<file path="src/rtl/ram_port_arbiter.sv">
// Two-client round-robin arbiter with optional lock, driving a 16x8 dual-port RAM.
// Registered command outputs; read data returns two cycles after grant with a client tag.
//
// state | meaning
// IDLE  | no ownership, normal round-robin arbitration
// OWN0  | client 0 granted with lock0 high; exclusive while lock0 stays high
// OWN1  | client 1 granted with lock1 high; exclusive while lock1 stays high
module ram_port_arbiter #(
    parameter int ADDR_W = 4,
    parameter int DATA_W = 8
) (
    input  logic              clk,
    input  logic              rst,
    input  logic              req0,
    input  logic              req1,
    input  logic              wr0,
    input  logic              wr1,
    input  logic              lock0,
    input  logic              lock1,
    input  logic [ADDR_W-1:0] addr0,
    input  logic [ADDR_W-1:0] addr1,
    input  logic [DATA_W-1:0] wdata0,
    input  logic [DATA_W-1:0] wdata1,
    output logic              gnt0,
    output logic              gnt1,
    output logic              rvalid0,
    output logic              rvalid1,
    output logic [DATA_W-1:0] rdata,
    output logic              mem_we,
    output logic              mem_re,
    output logic [ADDR_W-1:0] mem_waddr,
    output logic [ADDR_W-1:0] mem_raddr,
    output logic [DATA_W-1:0] mem_wdata,
    input  logic [DATA_W-1:0] mem_rdata
);

    typedef enum logic [1:0] {
        IDLE = 2'd0,
        OWN0 = 2'd1,
        OWN1 = 2'd2
    } state_t;

    state_t            state_q, state_d;
    logic              last_q, last_d;
    logic              gnt0_q, gnt0_d;
    logic              gnt1_q, gnt1_d;
    logic              mem_we_q, mem_we_d;
    logic              mem_re_q, mem_re_d;
    logic [ADDR_W-1:0] mem_waddr_q, mem_waddr_d;
    logic [ADDR_W-1:0] mem_raddr_q, mem_raddr_d;
    logic [DATA_W-1:0] mem_wdata_q, mem_wdata_d;
    logic [1:0]        tag_vld_q, tag_vld_d;
    logic [1:0]        tag_id_q, tag_id_d;
    logic              rvalid0_q, rvalid0_d;
    logic              rvalid1_q, rvalid1_d;
    logic [DATA_W-1:0] rdata_q, rdata_d;

    logic              excl0, excl1;
    logic              grant_any, grant_id;
    logic              sel_wr, sel_lock;
    logic [ADDR_W-1:0] sel_addr;
    logic [DATA_W-1:0] sel_wdata;

    // Lock is honoured only while the owner keeps its lock input high.
    always_comb begin
        excl0     = (state_q == OWN0) && lock0;
        excl1     = (state_q == OWN1) && lock1;
        grant_any = 1'b0;
        grant_id  = 1'b0;
        if (excl0) begin
            grant_any = req0;
            grant_id  = 1'b0;
        end else if (excl1) begin
            grant_any = req1;
            grant_id  = 1'b1;
        end else if (req0 && req1) begin
            grant_any = 1'b1;
            grant_id  = ~last_q;
        end else if (req0) begin
            grant_any = 1'b1;
            grant_id  = 1'b0;
        end else if (req1) begin
            grant_any = 1'b1;
            grant_id  = 1'b1;
        end
    end

    always_comb begin
        sel_wr    = grant_id ? wr1    : wr0;
        sel_lock  = grant_id ? lock1  : lock0;
        sel_addr  = grant_id ? addr1  : addr0;
        sel_wdata = grant_id ? wdata1 : wdata0;
    end

    always_comb begin
        state_d = IDLE;
        last_d  = last_q;
        if (grant_any) begin
            last_d = grant_id;
            if (sel_lock) begin
                state_d = grant_id ? OWN1 : OWN0;
            end
        end else if ((excl0 || excl1) && (req0 || req1)) begin
            // owner is locked but momentarily idle while the other client waits
            state_d = state_q;
        end
    end

    always_comb begin
        gnt0_d      = grant_any && !grant_id;
        gnt1_d      = grant_any && grant_id;
        mem_we_d    = grant_any && sel_wr;
        mem_re_d    = grant_any && !sel_wr;
        mem_waddr_d = mem_waddr_q;
        mem_wdata_d = mem_wdata_q;
        mem_raddr_d = mem_raddr_q;
        if (grant_any && sel_wr) begin
            mem_waddr_d = sel_addr;
            mem_wdata_d = sel_wdata;
        end
        if (grant_any && !sel_wr) begin
            mem_raddr_d = sel_addr;
        end
        tag_vld_d = {tag_vld_q[0], grant_any && !sel_wr};
        tag_id_d  = {tag_id_q[0], grant_id};
        rvalid0_d = tag_vld_q[1] && !tag_id_q[1];
        rvalid1_d = tag_vld_q[1] && tag_id_q[1];
        rdata_d   = tag_vld_q[1] ? mem_rdata : rdata_q;
    end

    always_ff @(posedge clk or negedge rst) begin
        if (!rst) begin
            state_q     <= IDLE;
            last_q      <= 1'b1;
            gnt0_q      <= 1'b0;
            gnt1_q      <= 1'b0;
            mem_we_q    <= 1'b0;
            mem_re_q    <= 1'b0;
            mem_waddr_q <= '0;
            mem_raddr_q <= '0;
            mem_wdata_q <= '0;
            tag_vld_q   <= '0;
            tag_id_q    <= '0;
            rvalid0_q   <= 1'b0;
            rvalid1_q   <= 1'b0;
            rdata_q     <= '0;
        end else begin
            state_q     <= state_d;
            last_q      <= last_d;
            gnt0_q      <= gnt0_d;
            gnt1_q      <= gnt1_d;
            mem_we_q    <= mem_we_d;
            mem_re_q    <= mem_re_d;
            mem_waddr_q <= mem_waddr_d;
            mem_raddr_q <= mem_raddr_d;
            mem_wdata_q <= mem_wdata_d;
            tag_vld_q   <= tag_vld_d;
            tag_id_q    <= tag_id_d;
            rvalid0_q   <= rvalid0_d;
            rvalid1_q   <= rvalid1_d;
            rdata_q     <= rdata_d;
        end
    end

    assign gnt0      = gnt0_q;
    assign gnt1      = gnt1_q;
    assign rvalid0   = rvalid0_q;
    assign rvalid1   = rvalid1_q;
    assign rdata     = rdata_q;
    assign mem_we    = mem_we_q;
    assign mem_re    = mem_re_q;
    assign mem_waddr = mem_waddr_q;
    assign mem_raddr = mem_raddr_q;
    assign mem_wdata = mem_wdata_q;

endmodule

</file>
<file path="config.mk">
export PLATFORM = ihp-sg13g2
export DESIGN_NAME = ram_port_arbiter
export DESIGN_NICKNAME = d
export VERILOG_FILES = /design/src/rtl/ram_port_arbiter.sv
export SDC_FILE = /design/constraint.sdc
export NUM_CORES = 1
export LEC_CHECK = 0
export BUFFER_PORTS_ARGS = -buffer_cell sg13g2_buf_1
export CORE_ASPECT_RATIO = 1.1
export CORE_MARGIN = 18
export CORE_UTILIZATION = 40
export DETAILED_ROUTE_END_ITERATION = 7
export GPL_TIMING_DRIVEN = 0
export PLACE_DENSITY = 0.69
export SLEW_MARGIN = 10
export SYNTH_ARGS = -nofsm -noshare
export SYNTH_HDL_FRONTEND = slang
export SYNTH_SLANG_ARGS = --single-unit
</file>
<file path="constraint.sdc">
create_clock -name clk -period 3.1 [get_ports clk]
set_clock_uncertainty 0.05 [all_clocks]
set_input_delay 0.31 -clock clk [delete_from_list [all_inputs] [get_ports clk]]
set_output_delay 0.31 -clock clk [all_outputs]
set_load 0.01 [all_outputs]
</file>
==> metrics.csv, run 1 <==
metric,value,unit
outcome,finished clean,
Vias,1101,
CTS sink count,36,
Commonest cells post-synth,"37 x mux2_1, 36 x dfrbpq_1, 6 x nor2b_1, 4 x nor3_1, 3 x nand3_1",
setup ws final,1610,ps
top_reg_cell synth,dfrbpq_1,
CP endpoint kind,flop,
hold_buf cts,0,
dpl cells,184,
number of global-route vias before repair,1226,
Ys Warns,1,
Final Hold Vio Count,0,
Setup TNS,0,ps
Worst setup SP type,flop,
CTS Root Cell,buf_4,
Global Route Usage Sum,5.68,%
IO Count,70,
design area,3510,µm²
reg2reg end,mem_wdata[3]$_DFFE_PN0P_,
n_diodes,0,
DR iter-0 viols,27,
Setup crit end,mem_wdata[3]$_DFFE_PN0P_,
clock-pin slew on the worst setup and hold paths,40,ps
postcts setup bufs,0,
max-slew violations,0,
Area Growth Syn to Fin,25.4,%
type of the worst setup path,flop to flop,
LEAKAGE,0.212,µW
CTS tree,done,
largest net degree at the start of global routing,9,
PwrDens,368,nW/µm²
port bufs,69,
Filler Cell Count,366,
PostCTS Resize Cnt,0,
vias per inst,5.59,
unrepaired setup endpoints after global routing,no,
area of the multi-input gates,963,µm²
first-pass GRT wire length,8.63,mm
"area leader, netlist",dfrbpq_1,
total grt overflow,0,
clock tree buffer depth,2,
post-route non-filler standard cell count,197,
fin nets,235,
synthesized flop and latch total,36,
Slew @ Worst Pin,244,ps
Final GP Congestion,0.571,
die width,116,µm
max-cap viol count,0,
CP startpoint,state_q[1]$_DFFE_PN0P_,
antenna-violating nets left,0,
CORE AREA,6590,µm²
worst hold path class,flop to flop,
Final period util,47.9,%
Max-slew headroom,90.3,%
max-fanout violation count,0,
peak supply drop,1.41,mV
synthesized area per cell,26.1,µm²
Die Height,124,µm
DRC,0,
Rows,22,
Syn Inst Count,107,
Synth cell types,21,
setup violators final,0,
share of cells above drive strength 1,8.63,%
worst path required time,3160,ps
"Seq/Total Area, Yosys",63.0,%
Reg2Reg Setup Slack,1610,ps
routed wire length,5.67,mm
Mapped Nets,147,
initial antenna violation count,0,
crit path time final,1490,ps
level count of the clock H-tree,3,
Register Area,1760,µm²
Synth top area share,63.0,%
DP Wirelength,4.66,mm
Initial Util,42.5,%
Synth area leaders,"dfrbpq_1 63%, mux2_1 24%, nor2b_1 1.9%, nor3_1 1.3%, buf_4 1.0%",
worst-skew pair later-pin latency,230,ps
Num CTS Buffers,9,
most frequent cell after synthesis,mux2_1,
tap cell count,0,
DR pass1 iterations,4,
Mapped Area,2800,µm²
Fmax,673,MHz
wire length per cell,28.8,µm
DP Area,3360,µm²
Reg2Reg Depth,7,
die area,14300,µm²
Arrival @ worst endpoint,1540,ps
RR Startpoint,state_q[1]$_DFFE_PN0P_,
Place WS,1390,ps
peak fanout along the critical path,8,
## through the flow
stage,total power (µW),hold slack [ps],utilization (%)
2_1_floorplan,973,134,-
3_3_place_gp,1070,134,50.1
3_5_place_dp,1090,134,51.0
4_1_cts,1300,147,53.3
5_1_grt,1350,156,53.3
6_report,1290,148,53.3
## cells in the final DEF (no fill, tap or decap)
cell	n
a21o_1	2
a21oi_1	1
a21oi_2	1
and2_1	1
buf_1	78
buf_4	11
buf_8	1
dfrbpq_1	36
inv_1	6
mux2_1	37
mux2_2	1
nand2_2	1
nand2b_2	1
nand3_1	3
nand3b_1	1
nor2_1	2
nor2b_1	6
nor3_1	4
nor3_2	1
o21ai_1	2
or2_1	1
## routing by layer
layer	vias to the layer above	wire length, µm	GRT usage, %
Metal2	509	2810	13.6
Metal4	0	13	0
Metal1	586	-	-
Metal3	6	2840	9.59
Metal5	-	0	0
## worst min-delay path by stage
stage	startpoint	end	slack, ps	cells past startpoint
2_1_floorplan	tag_id_q[0]$_DFF_PN0_	tag_id_q[1]$_DFF_PN0_	130	0
3_3_place_gp	tag_id_q[0]$_DFF_PN0_	tag_id_q[1]$_DFF_PN0_	130	0
3_5_place_dp	tag_id_q[0]$_DFF_PN0_	tag_id_q[1]$_DFF_PN0_	130	0
4_1_cts	tag_id_q[0]$_DFF_PN0_	tag_id_q[1]$_DFF_PN0_	150	0
5_1_grt	tag_id_q[0]$_DFF_PN0_	tag_id_q[1]$_DFF_PN0_	160	0
6_report	tag_id_q[0]$_DFF_PN0_	tag_id_q[1]$_DFF_PN0_	150	0
## area by class of cell
| class | instances | share of cell area, % |
|---|---|---|
| plain buffers | 4 | 1.71 |
| clock buffers | 9 | 3.72 |
| inverters | 2 | 0.310 |
| flip-flops and latches | 36 | 50.3 |
| multi-input cells | 65 | 27.5 |
| repair buffers | 77 | 15.9 |
| clock inverters | 4 | 0.620 |
## sequential cells by signal (all words and copies together) (netlist names)
name / flops
gnt1: 1
rvalid0: 1
mem_waddr: 4
state_q: 2
rvalid1: 1
tag_id_q: 2
tag_vld_q: 2
mem_wdata: 8
mem_raddr: 4
last_q: 1
mem_we: 1
rdata: 8
gnt0: 1
## logic make-up after synthesis
family | Yosys count | synth area share (%)
muxes | 38 | 24.7
DFF | 36 | 63.0
and+or+nand+nor | 21 | 7.33
AOI/OAI and AO/OA | 6 | 2.40
buffers and inverters | 6 | 2.53
## where the power goes
group / internal [µW] / total [µW] / switching [µW]
clock network: 110 / 215 / 105
registers: 784 / 820 / 35.9
logic: 141 / 256 / 115
## worst max-delay path: stages, from the launching register on
cell and delay [ps]:
dfrbpq_1 230, nand3b_1 170, nand3_1 90, buf_4 140, mux2_2 230, buf_8 100, buf_1 190, mux2_1 180
(Power assumes the default switching activity.)
==> run 2, diff against run 1 <==
- clock period: 3.1 -> 1.55 ns (I/O delays scaled with it)
==> metrics.csv, run 2 (synthesized netlist as in run 1, its figures left out) <==
metric,value,unit
outcome,finished clean,
type of the worst setup path,flop to flop,
Switch Pwr,512,µW
reg2reg end,mem_wdata[3]$_DFFE_PN0P_,
Final period util,92.4,%
Area Growth Syn to Fin,25.5,%
CP endpoint kind,flop,
largest net degree at the start of global routing,9,
Final GP Congestion,0.571,
RR Startpoint,state_q[1]$_DFFE_PN0P_,
"commonest non-fill, non-tap cell in the layout",buf_1,
Reg2Reg Setup Slack,120,ps
peak supply drop,2.83,mV
design area,3510,µm²
Logic pwr share,19.9,%
die width,116,µm
hold path start,lock1,
Rows,22,
Fmax,698,MHz
vias per inst,5.58,
max-fanout violation count,0,
Arrival @ worst endpoint,1490,ps
die area,14300,µm²
port bufs,69,
antenna-violating nets left,0,
CP startpoint,state_q[1]$_DFFE_PN0P_,
total grt overflow,0,
Sw Share,19.8,%
DP Wirelength,4.66,mm
Reg2Reg Depth,7,
CTS tree,done,
Vias,1100,
sequential share of power,63.5,%
internal power,2070,µW
hold-critical path depth,2,
fin nets,235,
worst hold path class,primary input to flop,
Register Area,1760,µm²
max-slew violations,0,
Global Route Usage Sum,5.68,%
Filler Cell Count,365,
IO Count,70,
first-pass GRT wire length,8.63,mm
worst path required time,1610,ps
wire length per cell,28.8,µm
Clock Power Share,16.6,%
"commonest cells after routing, fill and taps aside","77 x buf_1, 37 x mux2_1, 36 x dfrbpq_1",
routed wire length,5.67,mm
share of cells above drive strength 1,9.14,%
area of the multi-input gates,963,µm²
Slew @ Worst Pin,228,ps
clock-pin slew on the worst setup and hold paths,40,ps
DR iter-0 viols,27,
Max-slew headroom,90.9,%
Die Height,124,µm
crit path time final,1430,ps
number of global-route vias before repair,1226,
Initial Util,42.5,%
Worst setup SP type,flop,
DR pass1 iterations,4,
postcts setup bufs,0,
DP Area,3360,µm²
level count of the clock H-tree,3,
n_diodes,0,
Worst Hold End,state_q[1]$_DFFE_PN0P_,
PwrDens,736,nW/µm²
DRC,0,
CTS Root Cell,buf_4,
tap cell count,0,
WHS,40.0,ps
Tot Pwr,2580,µW
CORE AREA,6590,µm²
initial antenna violation count,0,
CTS sink count,36,
peak fanout along the critical path,8,
"Core Util, Final",53.3,%
LEAKAGE,0.212,µW
clock tree buffer depth,2,
max-cap viol count,0,
Num CTS Buffers,9,
Final Hold Vio Count,0,
setup violators final,0,
unrepaired setup endpoints after global routing,no,
worst-skew pair later-pin latency,230,ps
==> run 2: changes by cell type in the layout (fill, tap and decap cells not counted) <==
cell / delta
buf_2: +1
buf_1: -1
==> run 2: power groups by stage <==
stage          registers, µW  logic [µW]  clock network (µW)
6_report                1640         513                 430
2_1_floorplan           1690         257                   0
5_1_grt                 1660         561                 484
3_5_place_dp            1650         523                   0
3_3_place_gp            1650         503                   0
4_1_cts                 1640         524                 440
==> run 2: how the worst max path moves through the flow <==
stage                                           to  slack, ps  cells past startpoint
after floorplan           mem_waddr[0]$_DFFE_PN0P_        420                      6
after global placement        rdata[5]$_DFFE_PN0P_        270                      1
after detailed placement  mem_wdata[3]$_DFFE_PN0P_         -6                      9
after CTS                 mem_wdata[3]$_DFFE_PN0P_         30                      7
after global routing      mem_wdata[2]$_DFFE_PN0P_         20                      7
final                     mem_wdata[3]$_DFFE_PN0P_        120                      7
==> run 2: per-layer routing <==
| layer | track usage (%) | wire, µm |
|---|---|---|
| Metal5 | 0 | 0 |
| Metal4 | 0 | 13 |
| Metal3 | 9.59 | 2830 |
| Metal2 | 13.6 | 2820 |
==> run 2: stage by stage <==
step / setup TNS [ps] / instances / worst slack [ps]
floorplan: 0 / 107 / 416
CTS: 0 / 197 / 25.0
finish: 0 / 197 / 118
global route: 0 / 197 / 24.3
global placement: 0 / 176 / 269
detailed placement: -6.37 / 184 / -5.98
==> run 2: critical path, cell delays in order (launching register included) <==
cell,delay [ps]
dfrbpq_1,230
nand3b_1,170
nand3_1,90
buf_4,140
buf_4,110
buf_1,200
mux2_1,210
mux2_1,110
==> run 2: final cells by class <==
cell class,count,share of cell area (%)
inverters,2,0.310
plain buffers,4,1.71
flip-flops and latches,36,50.2
clock buffers,9,3.72
repair buffers,77,16.0
clock inverters,4,0.620
multi-input cells,65,27.4
==> run 2: repair_timing <==
item                                    CTS  global route
hold buffers                              0             0
resized for setup                         0             1
endpoints found under the setup margin    0             8
==> run 3, diff against run 2 <==
- BUFFER_PORTS_ARGS: -buffer_cell sg13g2_buf_1 -> default
- DONT_BUFFER_PORTS: default -> 1
- PLACE_DENSITY: 0.69 -> default
==> metrics.csv, run 3 (synthesized netlist as in run 1, its figures left out) <==
metric,value,unit
total grt overflow,0,
die area,14300,µm²
tap cell count,0,
failing checks,max-fanout violations,
DRC,0,
first-pass GRT wire length,7.76,mm
worst hold path class,primary input to flop,
vias per inst,6.40,
Final GP Congestion,0.601,
Final Hold Vio Count,0,
CP endpoint kind,flop,
unrepaired setup endpoints after global routing,no,
DP Wirelength,4.15,mm
Filler Cell Count,369,
share of cells above drive strength 1,14.5,%
wire length per cell,41.0,µm
CORE AREA,6590,µm²
Num CTS Buffers,9,
Final period util,92.6,%
Setup TNS,0,ps
Worst setup SP type,flop,
Initial Util,42.5,%
RR Startpoint,state_q[1]$_DFFE_PN0P_,
hold path start,req1,
Max-slew headroom,77.3,%
worst-skew pair later-pin latency,220,ps
type of the worst setup path,flop to flop,
clock-pin slew on the worst setup and hold paths,40,ps
max-cap viol count,0,
IO Count,70,
CTS tree,done,
port bufs,0,
Setup crit end,mem_wdata[1]$_DFFE_PN0P_,
CTS Root Cell,buf_4,
"commonest non-fill, non-tap cell in the layout",mux2_1,
Global Route Usage Sum,5.32,%
Reg2Reg Depth,7,
Fmax,696,MHz
crit path time final,1440,ps
CP startpoint,state_q[1]$_DFFE_PN0P_,
n_diodes,0,
CTS sink count,36,
max-fanout violation count,1,
hold-critical path depth,2,
clock tree buffer depth,2,
number of global-route vias before repair,952,
Vias,839,
largest net degree at the start of global routing,23,
DR pass1 iterations,3,
Area Growth Syn to Fin,10.1,%
level count of the clock H-tree,3,
antenna-violating nets left,0,
routed wire length,5.37,mm
outcome,"finished, violations left",
die width,116,µm
fin nets,169,
"Core Util, Final",46.7,%
peak fanout along the critical path,8,
peak supply drop,4.50,mV
Reg2Reg Setup Slack,110,ps
Die Height,124,µm
reg2reg end,mem_wdata[1]$_DFFE_PN0P_,
DR iter-0 viols,32,
setup violators final,0,
area of the multi-input gates,963,µm²
Register Area,1760,µm²
worst path required time,1610,ps
Arrival @ worst endpoint,1490,ps
Slew @ Worst Pin,569,ps
Rows,22,
max-slew violations,0,
initial antenna violation count,0,
PwrDens,805,nW/µm²
"commonest cells after routing, fill and taps aside","37 x mux2_1, 36 x dfrbpq_1, 11 x buf_4",
LEAKAGE,0.240,µW
run 3: cell types whose count changed in the layout (fill, tap and decap cells not counted):
cell,before,now
buf_1,77,5
buf_2,1,2
dlygate4sd3_1,0,5
run 3: timing repair:
| item | CTS | global route |
|---|---|---|
| resized for setup | 0 | 2 |
| endpoints found under the setup margin | 0 | 12 |
| hold buffers | 4 | 1 |
| setup buffers | 0 | 1 |
| hold endpoints to repair | 16 | 20 |
run 3: critical path, cell delays in order (launching register included):
cell      delay (ps)
dfrbpq_1         240
nand3b_1         190
nand3_1           90
buf_4            140
mux2_2           230
buf_8            100
buf_2            130
mux2_1           160
run 3: final cells by class:
cell class	instances	share of cell area (%)
Buffer	4	1.94
Clock buffer	9	4.24
Clock inverter	4	0.707
Inverter	2	0.354
Multi-Input combinational cell	65	31.3
Sequential cell	36	57.3
Timing Repair Buffer	11	4.18
run 3: how the worst min path moves through the flow:
stage                                       end
after floorplan           tag_id_q[1]$_DFF_PN0_
after global placement    tag_id_q[1]$_DFF_PN0_
after detailed placement  tag_id_q[1]$_DFF_PN0_
after CTS                  rdata[5]$_DFFE_PN0P_
after global routing       rdata[3]$_DFFE_PN0P_
final                            gnt1$_DFF_PN0_
run 3: layer usage:
layer,up-vias,global-route usage (%),share of wire (%),wire [µm]
Metal5,-,0,0,0
Metal4,0,0,0.52,28
Metal3,10,8.86,47,2550
Metal2,375,12.9,52,2800
Metal1,454,-,-,-
run 3: report_power, final:
group          switching (µW)  total [µW]  internal, µW
Sequential                157        1730          1570
Clock                     213         433           220
Combinational             111         320           209
Total                     480        2480          2000
run 3: through the flow:
| step | std cells | power, µW | worst slack, ps | area, µm² | hold slack, ps |
|---|---|---|---|---|---|
| finish | 131 | 2480 | 114 | 3080 | 7.59 |
| global route | 131 | 2590 | 38.0 | 3080 | 1.24 |
| CTS | 127 | 2510 | 14.8 | 3040 | 0.945 |
| detailed placement | 110 | 2060 | 35.6 | 2820 | 134 |
| global placement | 107 | 2030 | 339 | 2800 | 134 |
| floorplan | 107 | 1950 | 416 | 2800 | 134 |
